<file path="src/rtl/whack_round_scheduler.sv">
`default_nettype none
// ============================================================================
// Module      : whack_round_scheduler
// Description : Game session controller for whack-a-mole. Sequences start,
//               pattern request, timed rounds, hit/miss judgement, lives,
//               saturating score and high-score capture.
// Revision    : 1.0 - initial release
// ============================================================================
module whack_round_scheduler #(
  parameter int TICK_DIV   = 1000,
  parameter int ROUND_BASE = 5,
  parameter int GAP_TICKS  = 2,
  parameter int LIVES      = 3
) (
  input  logic       clk,
  input  logic       rst,
  input  logic       i_start,
  input  logic [6:0] i_hit_btn,
  input  logic       i_pat_ack,
  input  logic [6:0] i_pat_in,
  output logic       o_pat_req,
  output logic [6:0] o_mole,
  output logic       o_round_active,
  output logic [7:0] o_score,
  output logic [7:0] o_hiscore,
  output logic [1:0] o_lives,
  output logic [1:0] o_level,
  output logic       o_game_over,
  output logic       o_hit_pulse,
  output logic       o_miss_pulse
);

  localparam int c_PRESC_W = $clog2(TICK_DIV);
  localparam int c_RCNT_W  = $clog2(ROUND_BASE + 1);
  localparam int c_GCNT_W  = $clog2(GAP_TICKS + 1);

  localparam logic [c_PRESC_W-1:0] c_PRESC_MAX = c_PRESC_W'(TICK_DIV - 1);
  localparam logic [c_PRESC_W-1:0] c_PRESC_ONE = c_PRESC_W'(1);
  localparam logic [c_RCNT_W-1:0]  c_RBASE     = c_RCNT_W'(ROUND_BASE);
  localparam logic [c_RCNT_W-1:0]  c_RCNT_ONE  = c_RCNT_W'(1);
  localparam logic [c_GCNT_W-1:0]  c_GAP       = c_GCNT_W'(GAP_TICKS);
  localparam logic [c_GCNT_W-1:0]  c_GCNT_ONE  = c_GCNT_W'(1);
  localparam logic [1:0]           c_LIVES     = 2'(LIVES);

  typedef enum logic [2:0] {
    S_IDLE = 3'd0,
    S_REQ  = 3'd1,
    S_SHOW = 3'd2,
    S_GAP  = 3'd3,
    S_OVER = 3'd4
  } state_t;

  state_t               r_state, w_state_nxt;
  logic                 r_start_q, r_pat_req, r_round_active, r_game_over;
  logic                 r_hit_pulse, r_miss_pulse;
  logic [6:0]           r_hit_q, r_mole;
  logic [7:0]           r_score, r_hiscore;
  logic [1:0]           r_lives, r_level;
  logic [c_RCNT_W-1:0]  r_rcnt;
  logic [c_GCNT_W-1:0]  r_gcnt;
  logic [c_PRESC_W-1:0] r_presc;

  logic                 w_pat_req_nxt, w_hit_pulse_nxt, w_miss_pulse_nxt, w_miss;
  logic [6:0]           w_mole_nxt, w_hit_new;
  logic [7:0]           w_score_nxt, w_hiscore_nxt;
  logic [1:0]           w_lives_nxt;
  logic [c_RCNT_W-1:0]  w_rcnt_nxt;
  logic [c_GCNT_W-1:0]  w_gcnt_nxt;
  logic [c_PRESC_W-1:0] w_presc_nxt;
  logic                 w_start_edge, w_tick;

  // Difficulty bands by score.
  function automatic logic [1:0] level_of(input logic [7:0] s);
    if (s < 8'd5)       level_of = 2'd0;
    else if (s < 8'd10) level_of = 2'd1;
    else if (s < 8'd20) level_of = 2'd2;
    else                level_of = 2'd3;
  endfunction

  assign w_start_edge = i_start & ~r_start_q;
  assign w_hit_new    = i_hit_btn & ~r_hit_q;
  assign w_tick       = (r_presc == c_PRESC_MAX);

  // Next-state and next-output decode; outputs are registered below.
  always_comb begin
    w_state_nxt      = r_state;
    w_pat_req_nxt    = r_pat_req;
    w_mole_nxt       = r_mole;
    w_score_nxt      = r_score;
    w_hiscore_nxt    = r_hiscore;
    w_lives_nxt      = r_lives;
    w_hit_pulse_nxt  = 1'b0;
    w_miss_pulse_nxt = 1'b0;
    w_rcnt_nxt       = r_rcnt;
    w_gcnt_nxt       = r_gcnt;
    w_presc_nxt      = w_tick ? '0 : r_presc + c_PRESC_ONE;
    w_miss           = 1'b0;
    case (r_state)
      S_IDLE, S_OVER: begin
        if (w_start_edge) begin
          w_score_nxt   = 8'd0;
          w_lives_nxt   = c_LIVES;
          w_mole_nxt    = 7'd0;
          w_pat_req_nxt = 1'b1;
          w_state_nxt   = S_REQ;
        end
      end
      S_REQ: begin
        w_pat_req_nxt = 1'b1;
        // A zero pattern would show nothing, so such an ack is dropped.
        if (i_pat_ack && (i_pat_in != 7'd0)) begin
          w_mole_nxt    = i_pat_in;
          w_rcnt_nxt    = c_RBASE - c_RCNT_W'(r_level);
          w_presc_nxt   = '0;
          w_pat_req_nxt = 1'b0;
          w_state_nxt   = S_SHOW;
        end
      end
      S_SHOW: begin
        // Wrong press beats a simultaneous full hit.
        if ((w_hit_new & ~r_mole) != 7'd0) begin
          w_miss = 1'b1;
        end else if ((i_hit_btn & r_mole) == r_mole) begin
          w_score_nxt     = (r_score == 8'hFF) ? r_score : r_score + 8'd1;
          w_hit_pulse_nxt = 1'b1;
          w_mole_nxt      = 7'd0;
          w_gcnt_nxt      = c_GAP;
          w_presc_nxt     = '0;
          w_state_nxt     = S_GAP;
        end else if (w_tick) begin
          if (r_rcnt == c_RCNT_ONE) w_miss = 1'b1;
          else                      w_rcnt_nxt = r_rcnt - c_RCNT_ONE;
        end
        if (w_miss) begin
          w_lives_nxt      = r_lives - 2'd1;
          w_miss_pulse_nxt = 1'b1;
          w_mole_nxt       = 7'd0;
          if (r_lives == 2'd1) begin
            w_hiscore_nxt = (r_score > r_hiscore) ? r_score : r_hiscore;
            w_state_nxt   = S_OVER;
          end else begin
            w_gcnt_nxt  = c_GAP;
            w_presc_nxt = '0;
            w_state_nxt = S_GAP;
          end
        end
      end
      S_GAP: begin
        if (w_tick && (r_gcnt != '0)) w_gcnt_nxt = r_gcnt - c_GCNT_ONE;
        // Held buttons keep the gap open so a stale press cannot score.
        if ((r_gcnt == '0) && (i_hit_btn == 7'd0)) begin
          w_pat_req_nxt = 1'b1;
          w_state_nxt   = S_REQ;
        end
      end
      default: begin
        w_pat_req_nxt = 1'b0;
        w_mole_nxt    = 7'd0;
        w_state_nxt   = S_IDLE;
      end
    endcase
  end

  // State, counters and registered outputs.
  always_ff @(posedge clk) begin
    if (rst) begin
      r_state        <= S_IDLE;
      r_start_q      <= 1'b0;
      r_hit_q        <= 7'd0;
      r_pat_req      <= 1'b0;
      r_mole         <= 7'd0;
      r_round_active <= 1'b0;
      r_score        <= 8'd0;
      r_hiscore      <= 8'd0;
      r_lives        <= 2'd0;
      r_level        <= 2'd0;
      r_game_over    <= 1'b0;
      r_hit_pulse    <= 1'b0;
      r_miss_pulse   <= 1'b0;
      r_rcnt         <= '0;
      r_gcnt         <= '0;
      r_presc        <= '0;
    end else begin
      r_state        <= w_state_nxt;
      r_start_q      <= i_start;
      r_hit_q        <= i_hit_btn;
      r_pat_req      <= w_pat_req_nxt;
      r_mole         <= w_mole_nxt;
      r_round_active <= (w_state_nxt == S_SHOW);
      r_score        <= w_score_nxt;
      r_hiscore      <= w_hiscore_nxt;
      r_lives        <= w_lives_nxt;
      r_level        <= level_of(w_score_nxt);
      r_game_over    <= (w_state_nxt == S_OVER);
      r_hit_pulse    <= w_hit_pulse_nxt;
      r_miss_pulse   <= w_miss_pulse_nxt;
      r_rcnt         <= w_rcnt_nxt;
      r_gcnt         <= w_gcnt_nxt;
      r_presc        <= w_presc_nxt;
    end
  end

  assign o_pat_req      = r_pat_req;
  assign o_mole         = r_mole;
  assign o_round_active = r_round_active;
  assign o_score        = r_score;
  assign o_hiscore      = r_hiscore;
  assign o_lives        = r_lives;
  assign o_level        = r_level;
  assign o_game_over    = r_game_over;
  assign o_hit_pulse    = r_hit_pulse;
  assign o_miss_pulse   = r_miss_pulse;

endmodule
`default_nettype wire

</file>
<file path="config.mk">
export PLATFORM = asap7
export DESIGN_NAME = whack_round_scheduler
export DESIGN_NICKNAME = d
export VERILOG_FILES = /design/src/rtl/whack_round_scheduler.sv
export SDC_FILE = /design/constraint.sdc
export NUM_CORES = 1
export LEC_CHECK = 0
export ABC_AREA = 0
export BUFFER_PORTS_ARGS = -buffer_cell BUFx2_ASAP7_75t_R
export CAP_MARGIN = 25
export CORE_MARGIN = 1
export CORE_UTILIZATION = 62
export CORNER = BC
export DETAILED_ROUTE_END_ITERATION = 6
export GPL_TIMING_DRIVEN = 0
export PLACE_DENSITY = 0.95
export SLEW_MARGIN = 0
export SYNTH_ARGS = -nofsm -noshare
export SYNTH_HDL_FRONTEND = slang
export SYNTH_SLANG_ARGS = --single-unit
</file>
<file path="constraint.sdc">
# times in ps, capacitances in fF
create_clock -name clk -period 680 [get_ports clk]
set_input_delay 102 -clock clk [delete_from_list [all_inputs] [get_ports clk]]
set_output_delay 102 -clock clk [all_outputs]
set_load 2 [all_outputs]
</file>
=== Word-level counts from Yosys, hierarchy flattened ===
Index checks and enable logic that the tools add are counted.

* $add $sub $neg: 6
* Order comparisons: 4
* Equality and inequality tests: 22
* Multiplexer cells: 54
* Bitwise gates (word level): 9
* Reductions and logical operators: 23

{| class="wikitable"
|+ Operators with widths
! operator !! number
|-
| $mux W10 || 6
|-
| $mux W3 || 12
|-
| $mux W7 || 5
|-
| $mux W8 || 4
|-
| $pmux W7 S4 || 1
|-
| $and A7 B7 Y7 || 3
|-
| $pmux W10 S2 || 1
|-
| $ne A2 B2 Y1 const B || 9
|-
| $pmux W8 S2 || 1
|-
| $mux W2 || 7
|-
| $not A7 Y7 || 2
|-
| $reduce_bool A7 Y1 || 2
|-
| $mux W1 || 12
|-
| $pmux W3 S4 || 1
|-
| $add A10 B1 Y10 const B || 1
|-
| $eq A10 B10 Y1 const B || 1
|-
| $eq A3 B2 Y1 const B || 3
|-
| $add A8 B1 Y8 const B || 1
|-
| $eq A8 B8 Y1 const B || 1
|-
| $gt A8 B8 Y1 || 1
|-
| $lt A8 B3 Y1 const B || 1
|-
| $lt A8 B4 Y1 const B || 1
|-
| $lt A8 B5 Y1 const B || 1
|-
| $pmux W2 S2 || 2
|-
| 24 further kinds || 39
|}

* Flip-flop bits (word level): 58
* Bits of input ports: 18

=== Logic depth before layout (Yosys ltp) ===
Gate-level depths: netlist of the first run.

* Depth in word-level cells: 9
* Gate-level depth with buffers: 9
* Depth with buffers taken out: 7

=== Worst setup path after synthesis of the first run ===
Ideal clock, no wire load.

* Path kind: input-to-reg
* From: in i_hit_btn[4]
* To: reg r_level[0] (netlist: o_level[0])
* Library setup time: 15.2 ps
* Data arrival time: 298.7 ps
* Data required time: 664.8 ps
* Slack: 366.1 ps
* Stages: 8
* Buffers on the path: 1
* Cells stage by stage: AO33x2 OR4x1 BUFx6f OR4x2 OA211x2 NAND2x1 AO221x1 AND3x2

* Cells in the longest elaborated chain, start to end: 8
* Elaborated cells on any way between the ends: 14

{| class="wikitable"
|+ RTL lines
! element !! line !! text
|-
| from (decl) || 18 || <nowiki>input logic [6:0] i_hit_btn,</nowiki>
|-
| $and A7 B7 Y7 (on tied branches) || 123, 81 ||
|-
| $eq A7 B7 Y1 / $and A7 B7 Y7 (equally long branches) || 123, 121 ||
|-
| $mux W8 / $reduce_bool A7 Y1 (equally long branches) || 123, 121 ||
|-
| $mux W8 * || 121 || <nowiki>if ((w_hit_new & ~r_mole) != 7'd0) begin</nowiki>
|-
| $pmux W8 S2 * || 98 || <nowiki>case (r_state)</nowiki>
|-
| $lt A8 B5 Y1 || 76 || <nowiki>else if (s < 8'd20) level_of = 2'd2;</nowiki>
|-
| $mux W1 || 76 ||
|-
| $mux W1 || 75 || <nowiki>else if (s < 8'd10) level_of = 2'd1;</nowiki>
|-
| to (signal assigned) || 193 || <nowiki>r_level <= level_of(w_score_nxt);</nowiki>
|-
| to (decl) || 58 || <nowiki>logic [1:0] r_lives, r_level;</nowiki>
|}

Mark *: on every way between the ends. The rest lies on a longest branch, timed or not.
A chain may end at the register's enable or synchronous reset.

=== Worst setup path after layout of the first run ===
* From: in i_hit_btn[6]
* To: reg r_hiscore[6] (netlist: o_hiscore[6])

* Cells in the longest elaborated chain, start to end: 6
* Elaborated cells on any way between the ends: 9

{| class="wikitable"
|+ RTL lines
! element !! line !! text
|-
| $and A7 B7 Y7 (on tied branches) || 123, 81 ||
|-
| $eq A7 B7 Y1 / $and A7 B7 Y7 (equally long branches) || 123, 121 ||
|-
| $mux W1 / $reduce_bool A7 Y1 (equally long branches) || 123, 121 ||
|-
| $mux W1 * || 121 ||
|-
| $mux W1 * || 98 ||
|-
| $reduce_and A4 Y1 (no line) * || - ||
|-
| to (signal assigned) || 191 || <nowiki>r_hiscore <= w_hiscore_nxt;</nowiki>
|-
| to (decl) || 57 || <nowiki>logic [7:0] r_score, r_hiscore;</nowiki>
|}

Mark *: on every way between the ends. The rest lies on a longest branch, timed or not. The select of a mux whose other input is x is not followed.

==> results.toml, run 1 <==
[synthesis]
syn_area_sq_um = 45.94
syn_inst = 367
synth_compound_area_share_pct = 21.14
syn_nets = 385
synthSimpleGateAreaFrac_pct = 32.12
synth-xor-area-share_pct = 3.491
synth.avg_cell_area_sq_um = 0.1252
ys_warn_count = 1
ys.flop_type = "DFFHQNx1"
async_flop_share_pct = 0
synth_comb_area_leader = "simple AND/OR/NAND/NOR gates"
yosysSeqAreaShare_pct = 36.18
ys_ff_latch = 57
synthAdderAreaFrac_pct = 0
yosys.cell_types.count = 35

[final_layout]
num-fill-cells = 368
antenna_cells = 0
seq_area_sq_um = 16.62
multiInputGateArea_sq_um = 26.07
synthToLayoutAreaGrowth_pct = 16.53
drive_above_1_share_pct = 41.90
layout.cells.non_filler = 494
nets = 445

[cts]
numCtsBuffers = 9
path_clk_slew_ps = 22
cts_sinks = 57
htreeDepth = 3
cts_setup_buffers = 0
clk_latency_ps = 45
root_buffer = "BUFx2"
cts_resized = 0
hold_buffers = 0
cts_tree = "done"
cts_buffer_depth = 2

[power_and_ir_drop]
p_per_area_nw_per_um2 = 5929
power.leakage_nw = 35.45
power_uw = 317.4
ir_worst_vdd_mv = 1.450

[place]
dp_hpwl_um = 728.8
globalplace.congestion = 0.5754
portBuffers = 49
place.detailed.instances = 478

[global_route]
overflow = 0
grt_pass1_wl_um = 1536
grt_pass1_vias = 3431
grt_max_degree = 11
grt_usage_pct = 10.68

[critical_path]
r2r-start = "o_mole[6]$_SDFFE_PP0P_"
crit_end = "o_hiscore[6]$_SDFFE_PP0P_"
required_ps = 716
r2r_cells = 8
crit_path_start = "i_hit_btn[6]"
r2r-end = "o_level[0]$_SDFF_PP0_"
worstSetupStartpointType = "primary input"
critPathArrivalTime_ps = 327
crit_slowest_cell = "OR5x1"
end_kind = "flop"
crit_fanout = 9
worstPathCellList = "BUFx2 -> OA222x2 -> AND3x1 -> OR5x1 -> AO21x1 -> OR3x1 -> BUFx3 -> NOR2x1 -> OA211x2"
ff2ff_setup_slack_ps = 408
path_class = "in2reg"
max_stage_delay_ps = 42

[timing]
tightest_slew_ps = 57.34
rsz0062_at_grt = "false"
hold_viol = 0
tns_ps = 0
min_period_over_period_pct = 42.80
finClkSkew_ps = 3.970
fmax_ghz = 3.436
fin_crit_ps = 291.1
slew_headroom_pct = 82.08
setup_violations = 0
maxSlewViolCount = 0
holdWs_ps = 48.83

[detailed_routing]
avgViaCountPerCell = 7.348
route.m4.wl_um = 112
top_layer = "M5"
first_pass_iters = 4
wl_m2_um = 319
wl_m3_um = 489
num_vias = 3630
drc_errors = 0
ant_nets = 0
drt_iter0_markers = 99
totalWireLength_um = 953
wire_per_inst_um = 1.929

[min_path]
hp-class = "reg2reg"

[floorplan]
ios = 50
chipHeight_um = 10.61
die-area_sq_um = 112.5
core.rowCount = 31
dieWidth_um = 10.61
initial_utilization_pct = 64.33
coreArea_sq_um = 71.41

[flow_run]
max_cap_viol_count = 0

[run_status]
outcome = "finished clean"
[flip-flops by register name, summed over array words and instances, names as in the netlist, 2 cells and up]
signal,flops
o_hiscore,8
o_level,2
o_lives,2
o_mole,7
o_score,8
r_gcnt,2
r_hit_q,7
r_presc,10
r_rcnt,3
r_state,3
[layout by cell type, fill, tap and decap left out, drive strengths merged, types with 3 or more instances in the layout]
cell    Yosys  final
AND3       26     26
AO33        4      4
AND4        5      5
NOR2       22     22
NAND3       3      3
AND2       27     27
DFFHQN     57     57
OR5         7      7
AOI211      3      3
OAI21       4      4
AOI21       5      5
XNOR2       3      3
OA22        5      5
INV        49     50
OA31        4      4
AO21        9      9
OR3        27     27
OA211      17     17
BUF        14     78
XOR2        7      7
OA21       22     22
OR4         9      9
NAND2      19     19
NOR3        3      3
OR2         8      8
[layout make-up]
| type | count | share of cell area [%] |
|---|---|---|
| multi-input cells | 247 | 48.69 |
| flip-flops and latches | 57 | 31.05 |
| repair buffers | 49 | 6.672 |
| clock buffers | 15 | 4.003 |
| inverters | 49 | 4.003 |
| well taps | 62 | 3.377 |
| plain buffers | 14 | 2.070 |
| clock inverters | 1 | 0.1362 |
[synth_stat cells, types with 8 or more instances]
master    number  area share, %
DFFHQNx1      57             36
INVx1         49            4.7
AND2x2        27            5.1
OR3x1         27            5.1
AND3x1        25            4.8
NOR2x1        22            4.2
OA21x2        22            4.9
NAND2x1       19            3.6
OA211x2       17            4.3
BUFx2         12            1.9
AO21x1         9            1.7
OR2x2          8            1.5
OR4x1          8            1.8
[how the worst min path moves through the flow]
stage                                start                     end  slack, ps  depth (start not counted)
finish              r_gcnt[1]$_SDFFE_PP0P_  r_gcnt[1]$_SDFFE_PP0P_         49                          2
CTS                 r_gcnt[1]$_SDFFE_PP0P_  r_gcnt[1]$_SDFFE_PP0P_         48                          2
floorplan           r_gcnt[1]$_SDFFE_PP0P_  r_gcnt[1]$_SDFFE_PP0P_         45                          2
global placement    r_gcnt[1]$_SDFFE_PP0P_  r_gcnt[1]$_SDFFE_PP0P_         45                          2
global route        r_gcnt[1]$_SDFFE_PP0P_  r_gcnt[1]$_SDFFE_PP0P_         51                          2
detailed placement  r_gcnt[1]$_SDFFE_PP0P_  r_gcnt[1]$_SDFFE_PP0P_         48                          2
[cells by family after synthesis]
| group | count (synthesis) |
|---|---|
| AOI/OAI and AO/OA | 79 |
| xor gates and xnor gates | 10 |
| buffers and inverters | 63 |
| DFF | 57 |
| and+or+nand+nor | 158 |
[power breakdown]
group | total (mW) | internal [mW] | switching, mW
logic | 0.0494 | 0.0224 | 0.0271
clock network | 0.130 | 0.0806 | 0.0492
registers | 0.138 | 0.133 | 0.00525
[metal layers]
metal | vias to the layer above | global-route usage (%)
M7 | - | 0
M6 | 0 | 0
M5 | 0 | 3.096
M4 | 43 | 4.136
M3 | 295 | 23.02
M2 | 1886 | 21.48
M1 | 1406 | -
[stage by stage]
step	util [%]	cell area (sq um)	setup slack, ps
final	74.97	53.54	388.9
after global routing	74.97	53.54	385.2
after CTS	74.97	53.54	391.1
after detailed placement	71.87	51.32	339.5
after global placement	71.87	51.32	342.0
after floorplan	-	45.94	366.1
[critical path, delay by kind of cell]
kind	cells	cell delay (ps)
AND/OR/NAND/NOR	4	109
AO/OA/AOI/OAI	3	79
buffers and inverters	2	33
Power figures use the tool's default switching activity.
==> run 2: changes to the inputs <==
--- a/config.mk
+++ b/config.mk
@@ -9,11 +9,11 @@
 export BUFFER_PORTS_ARGS = -buffer_cell BUFx2_ASAP7_75t_R
 export CAP_MARGIN = 25
 export CORE_MARGIN = 1
-export CORE_UTILIZATION = 62
+export CORE_UTILIZATION = 58
 export CORNER = BC
 export DETAILED_ROUTE_END_ITERATION = 6
 export GPL_TIMING_DRIVEN = 0
-export PLACE_DENSITY = 0.95
+export PLACE_DENSITY = 0.91
 export SLEW_MARGIN = 0
 export SYNTH_ARGS = -nofsm -noshare
 export SYNTH_HDL_FRONTEND = slang
==> constraint.sdc (replaced) <==
# times in ps, capacitances in fF
create_clock -name clk -period 280 [get_ports clk]
set_input_delay 42 -clock clk [delete_from_list [all_inputs] [get_ports clk]]
set_output_delay 42 -clock clk [all_outputs]
set_load 2 [all_outputs]
==> run 2 against run 1 <==
- clock power rose by 36%
- routed wire length fell by 4.9%
- critical path depth fell by 1
- sequential power rose by 140%
- first-iteration DRC count fell by 5.1%
- total power rose by 99%
- die area rose by 5.6%
- final cell count fell by 0.20%
- cell area fell by 2.0%
- critical path type is now reg2reg
- largest cell class unchanged
- highest routed layer unchanged
==> results.toml, run 2 (synthesis gave the netlist of run 1 again) <==
[final_layout]
final_common_cell = "BUFx2"
layout.cells.non_filler = 493
antenna_cells = 0
largest_reg_flops = 10
largest-register = "r_presc"
mostFrequentLayoutCells = "BUFx2 (71), DFFHQNx1 (57), INVx1 (49)"
num-fill-cells = 379
synthToLayoutAreaGrowth_pct = 14.18
nets = 445
drive_above_1_share_pct = 41.49

[power_and_ir_drop]
switchingPower_uw = 182.2
seqPwrFrac_pct = 53.1
p_per_area_nw_per_um2 = 12050
p_sw_share_pct = 28.82
p_comb_share_pct = 18.8
pwr-share-clk_pct = 28.1
power.leakage_nw = 34.24
ir_worst_vdd_mv = 3.215
internal_power_uw = 450.0

[timing]
hold_viol = 0
min_period_over_period_pct = 97.84
slew_headroom_pct = 81.79
holdWs_ps = 4.413
setup_violations = 0
layout_setup_ws_ps = 6.051
tns_ps = 0
fmax_ghz = 3.650
maxSlewViolCount = 0
fin_crit_ps = 273.9
finClkSkew_ps = 3.535
tightest_slew_ps = 58.27
rsz0062_at_grt = "false"

[critical_path]
r2r-end = "o_level[0]$_SDFF_PP0_"
r2r_cells = 8
ff2ff_setup_slack_ps = 6
crit_fanout = 10
required_ps = 316
end_kind = "flop"
worstSetupStartpointType = "flop"
path_class = "reg2reg"
r2r-start = "o_mole[3]$_SDFFE_PP0P_"
critPathArrivalTime_ps = 310

[detailed_routing]
drt_iter0_markers = 94
num_vias = 3557
drc_errors = 0
wire_per_inst_um = 1.838
avgViaCountPerCell = 7.215
totalWireLength_um = 906
first_pass_iters = 4
ant_nets = 0

[cts]
cts_tree = "done"
cts_resized = 0
htreeDepth = 3
clk_latency_ps = 44
cts_buffer_depth = 2
root_buffer = "BUFx2"
cts_setup_buffers = 0
cts_sinks = 57
numCtsBuffers = 9
hold_buffers = 0
path_clk_slew_ps = 20

[floorplan]
core.rowCount = 32
coreArea_sq_um = 76.52
initial_utilization_pct = 60.04
ios = 50
chipHeight_um = 10.90
dieWidth_um = 10.90
die-area_sq_um = 118.8

[min_path]
worstHoldEndpoint = "o_hiscore[7]$_SDFFE_PP0P_"
hp-class = "in2reg"
hp-start = "rst"
hold_path_depth = 2

[global_route]
overflow = 0
grt_max_degree = 11
grt_pass1_vias = 3258
grt_usage_pct = 9.406
grt_pass1_wl_um = 1478

[place]
place_ws_ps = 0.3131
dp_hpwl_um = 705.8
globalplace.congestion = 0.5816
place.detailed.instances = 480
portBuffers = 49

[run_status]
outcome = "finished clean"

[flow_run]
max_cap_viol_count = 0
## run 2: routing by layer
| layer | GRT usage (%) | routed length, um | vias to the layer above | share of wire (%) |
|---|---|---|---|---|
| M1 | - | - | 1403 | - |
| M2 | 19.77 | 333 | 1913 | 37 |
| M3 | 19.43 | 458 | 203 | 51 |
| M4 | 3.477 | 83 | 38 | 9.2 |
| M5 | 2.951 | 30 | 0 | 3.3 |
| M6 | 0 | 0 | 0 | 0 |
| M7 | 0 | 0 | - | 0 |
## run 2: final cells by class
class | instances | area [sq um] | area share [%]
Inverter | 49 | 2.143 | 4.086
Buffer | 14 | 1.108 | 2.112
Clock buffer | 13 | 1.079 | 2.057
Sequential cell | 57 | 16.62 | 31.68
Timing Repair Buffer | 49 | 3.572 | 6.809
Multi-Input combinational cell | 247 | 26.07 | 49.69
Tap cell | 64 | 1.866 | 3.558
## run 2: worst max-delay path by stage
stage               cells past startpoint                   endpoint  slack, ps              startpoint
global route                            8      o_level[0]$_SDFF_PP0_          2  o_mole[3]$_SDFFE_PP0P_
detailed placement                      9  o_hiscore[1]$_SDFFE_PP0P_        0.3            i_hit_btn[6]
CTS                                     8      o_level[0]$_SDFF_PP0_          9  o_mole[3]$_SDFFE_PP0P_
floorplan                               8      o_level[0]$_SDFF_PP0_         22  o_mole[3]$_SDFFE_PP0P_
finish                                  8      o_level[0]$_SDFF_PP0_          6  o_mole[3]$_SDFFE_PP0P_
global placement                        9  o_hiscore[1]$_SDFFE_PP0P_        0.7            i_hit_btn[6]
## run 2: per-stage QoR
stage | area [sq um] | total power [mW] | util [%]
4_1_cts | 52.46 | 0.6302 | 68.56
3_5_place_dp | 51.38 | 0.4655 | 67.15
6_report | 52.46 | 0.6321 | 68.56
2_1_floorplan | 45.94 | 0.4407 | -
3_3_place_gp | 51.38 | 0.4641 | 67.15
5_1_grt | 52.46 | 0.6452 | 68.56
## run 2: power by group through the flow
| stage | clock network [mW] | registers (mW) | logic, mW |
|---|---|---|---|
| after global routing | 0.186 | 0.336 | 0.123 |
| final | 0.177 | 0.336 | 0.119 |
| after floorplan | 0 | 0.346 | 0.0949 |
| after global placement | 0 | 0.347 | 0.117 |
| after detailed placement | 0 | 0.348 | 0.118 |
| after CTS | 0.176 | 0.336 | 0.118 |
## run 2: worst max-delay path, cell delays in order, from the launching register on
cell      delay, ps
DFFHQNx1         49
AO33x2           39
OR4x1            33
BUFx6f           19
OR4x2            37
OA211x2          34
NAND2x1           9
AO221x1          24
AND3x2           21
==> run 3: changes to the inputs <==
--- a/config.mk
+++ b/config.mk
@@ -7,13 +7,15 @@
 export LEC_CHECK = 0
 export ABC_AREA = 0
 export BUFFER_PORTS_ARGS = -buffer_cell BUFx2_ASAP7_75t_R
-export CAP_MARGIN = 25
+export CAP_MARGIN = 20
 export CORE_MARGIN = 1
 export CORE_UTILIZATION = 58
 export CORNER = BC
 export DETAILED_ROUTE_END_ITERATION = 6
+export GPL_ROUTABILITY_DRIVEN = 0
 export GPL_TIMING_DRIVEN = 0
 export PLACE_DENSITY = 0.91
+export SETUP_SLACK_MARGIN = 30.0
 export SLEW_MARGIN = 0
 export SYNTH_ARGS = -nofsm -noshare
 export SYNTH_HDL_FRONTEND = slang
==> run 3 against run 2 <==
- sequential share of layout area shrank 1.3 points
- global-route usage up 0.46 points
- critical path depth unchanged
- clock power is 43% higher
- cell area grew 4.4%
- combinational power grew 8%
- register-to-register slack better by 18 ps
- non-clock buffer count increased by 17
- clock skew up 0.18 ps
- setup slack gained 18 ps
- via count increased by 4.1%
- maximum frequency is 7.0% higher
==> results.toml, run 3 (synthesis gave the netlist of run 1 again) <==
[critical_path]
crit_slowest_cell = "DFFHQNx1"
critPathArrivalTime_ps = 293
path_class = "reg2reg"
crit_fanout = 5
r2r-start = "o_mole[6]$_SDFFE_PP0P_"
cp.depth = 8
path_buf_inv = 1
max_stage_delay_ps = 45
required_ps = 317
end_kind = "flop"
crit_path_start = "o_mole[6]$_SDFFE_PP0P_"
r2r_cells = 8
crit_end = "o_level[0]$_SDFF_PP0_"
worstPathCellList = "AO33x2 -> OR4x1 -> BUFx6f -> OR4x2 -> OA211x2 -> NAND2x1 -> AO221x1 -> AND3x2"
r2r-end = "o_level[0]$_SDFF_PP0_"
ff2ff_setup_slack_ps = 24
critPathTopFamily = "simple AND/OR/NAND/NOR gates"
worstSetupStartpointType = "flop"

[timing]
holdWs_ps = 4.878
fmax_ghz = 3.906
finClkSkew_ps = 3.720
min_period_over_period_pct = 91.43
tns_ps = 0
slew_headroom_pct = 81.69
tightest_slew_ps = 58.60
hold_viol = 0
maxSlewViolCount = 0
rsz0062_at_grt = "true"
setup_violations = 0
fin_crit_ps = 256.0

[final_layout]
nets = 462
largest-register = "r_presc"
largest_reg_flops = 10
design_area_sq_um = 54.78
drive_above_1_share_pct = 44.77
num-fill-cells = 393
mostFrequentLayoutCells = "BUFx2 (72), DFFHQNx1 (57), INVx1 (49)"
antenna_cells = 0
layout.cells.non_filler = 513
final_common_cell = "BUFx2"
synthToLayoutAreaGrowth_pct = 19.23

[detailed_routing]
ant_nets = 0
avgViaCountPerCell = 7.218
wire_per_inst_um = 1.869
wl_m2_um = 339
first_pass_iters = 4
totalWireLength_um = 959
route.m4.wl_um = 99
drc_errors = 0
drt_iter0_markers = 74
wl_m3_um = 487
num_vias = 3703

[cts]
numCtsBuffers = 9
hold_buffers = 0
htreeDepth = 3
cts_buffer_depth = 2
root_buffer = "BUFx2"
cts_sinks = 57
path_clk_slew_ps = 22
cts_tree = "done"
clk_latency_ps = 45

[run_status]
outcome = "finished clean"

[global_route]
grt_max_degree = 11
overflow = 0
grt_usage_pct = 9.867
grt_pass1_wl_um = 1537
grt_pass1_vias = 3505

[place]
place.detailed.instances = 480
dp_hpwl_um = 716.7
dpl-instance-area_sq_um = 51.38
portBuffers = 49

[floorplan]
initial_utilization_pct = 60.04
chipHeight_um = 10.90
coreArea_sq_um = 76.52
dieWidth_um = 10.90
core.rowCount = 32
die-area_sq_um = 118.8
ios = 50

[power_and_ir_drop]
ir_worst_vdd_mv = 3.198
p_per_area_nw_per_um2 = 13070
power_uw = 715.7
power.leakage_nw = 37.59

[min_path]
hold_path_depth = 2
hp-class = "in2reg"

[flow_run]
max_cap_viol_count = 0
-- run 3: power breakdown --
part	switching, mW	internal, mW
Sequential	0.0119	0.323
Clock	0.113	0.140
Combinational	0.0675	0.0603
-- run 3: cell type report --
type / count / area, sq um / area share [%]
Buffer: 14 / 1.210 / 2.209
Sequential cell: 57 / 16.62 / 30.34
Multi-Input combinational cell: 247 / 26.16 / 47.75
Timing Repair Buffer: 66 / 5.045 / 9.209
Clock buffer: 16 / 1.735 / 3.167
Inverter: 49 / 2.143 / 3.913
Tap cell: 64 / 1.866 / 3.407
-- run 3: how the worst min path moves through the flow --
stage / start / end
after floorplan: rst / o_hiscore[7]$_SDFFE_PP0P_
after detailed placement: r_gcnt[1]$_SDFFE_PP0P_ / r_gcnt[1]$_SDFFE_PP0P_
after global placement: r_gcnt[1]$_SDFFE_PP0P_ / r_gcnt[1]$_SDFFE_PP0P_
after CTS: rst / o_hiscore[7]$_SDFFE_PP0P_
after global routing: rst / o_hiscore[7]$_SDFFE_PP0P_
final: rst / o_hiscore[7]$_SDFFE_PP0P_
-- run 3: stage by stage --
step / util, % / setup slack [ps]
after floorplan: - / 24.11
after global placement: 67.15 / 0.8815
after detailed placement: 67.15 / 0.5056
after CTS: 70.88 / 27.01
after global routing: 71.59 / 21.15
final: 71.59 / 23.98
-- run 3: per-layer routing --
| metal | share of wire (%) | up-vias | GRT usage, % |
|---|---|---|---|
| M1 | - | 1440 | - |
| M5 | 3.3 | 0 | 3.368 |
| M6 | 0 | 0 | 0 |
| M4 | 10 | 46 | 3.377 |
| M7 | 0 | - | 0 |
| M3 | 51 | 285 | 20.66 |
| M2 | 35 | 1932 | 20.42 |
-- run 3: repair_timing --
| item | 4_1_cts | 5_1_grt |
|---|---|---|
| gates cloned | 0 | 1 |
| setup endpoints to repair | 17 | 15 |
| pin swaps | 5 | 5 |
| gates resized for setup | 2 | 4 |
| setup buffers | 12 | 4 |
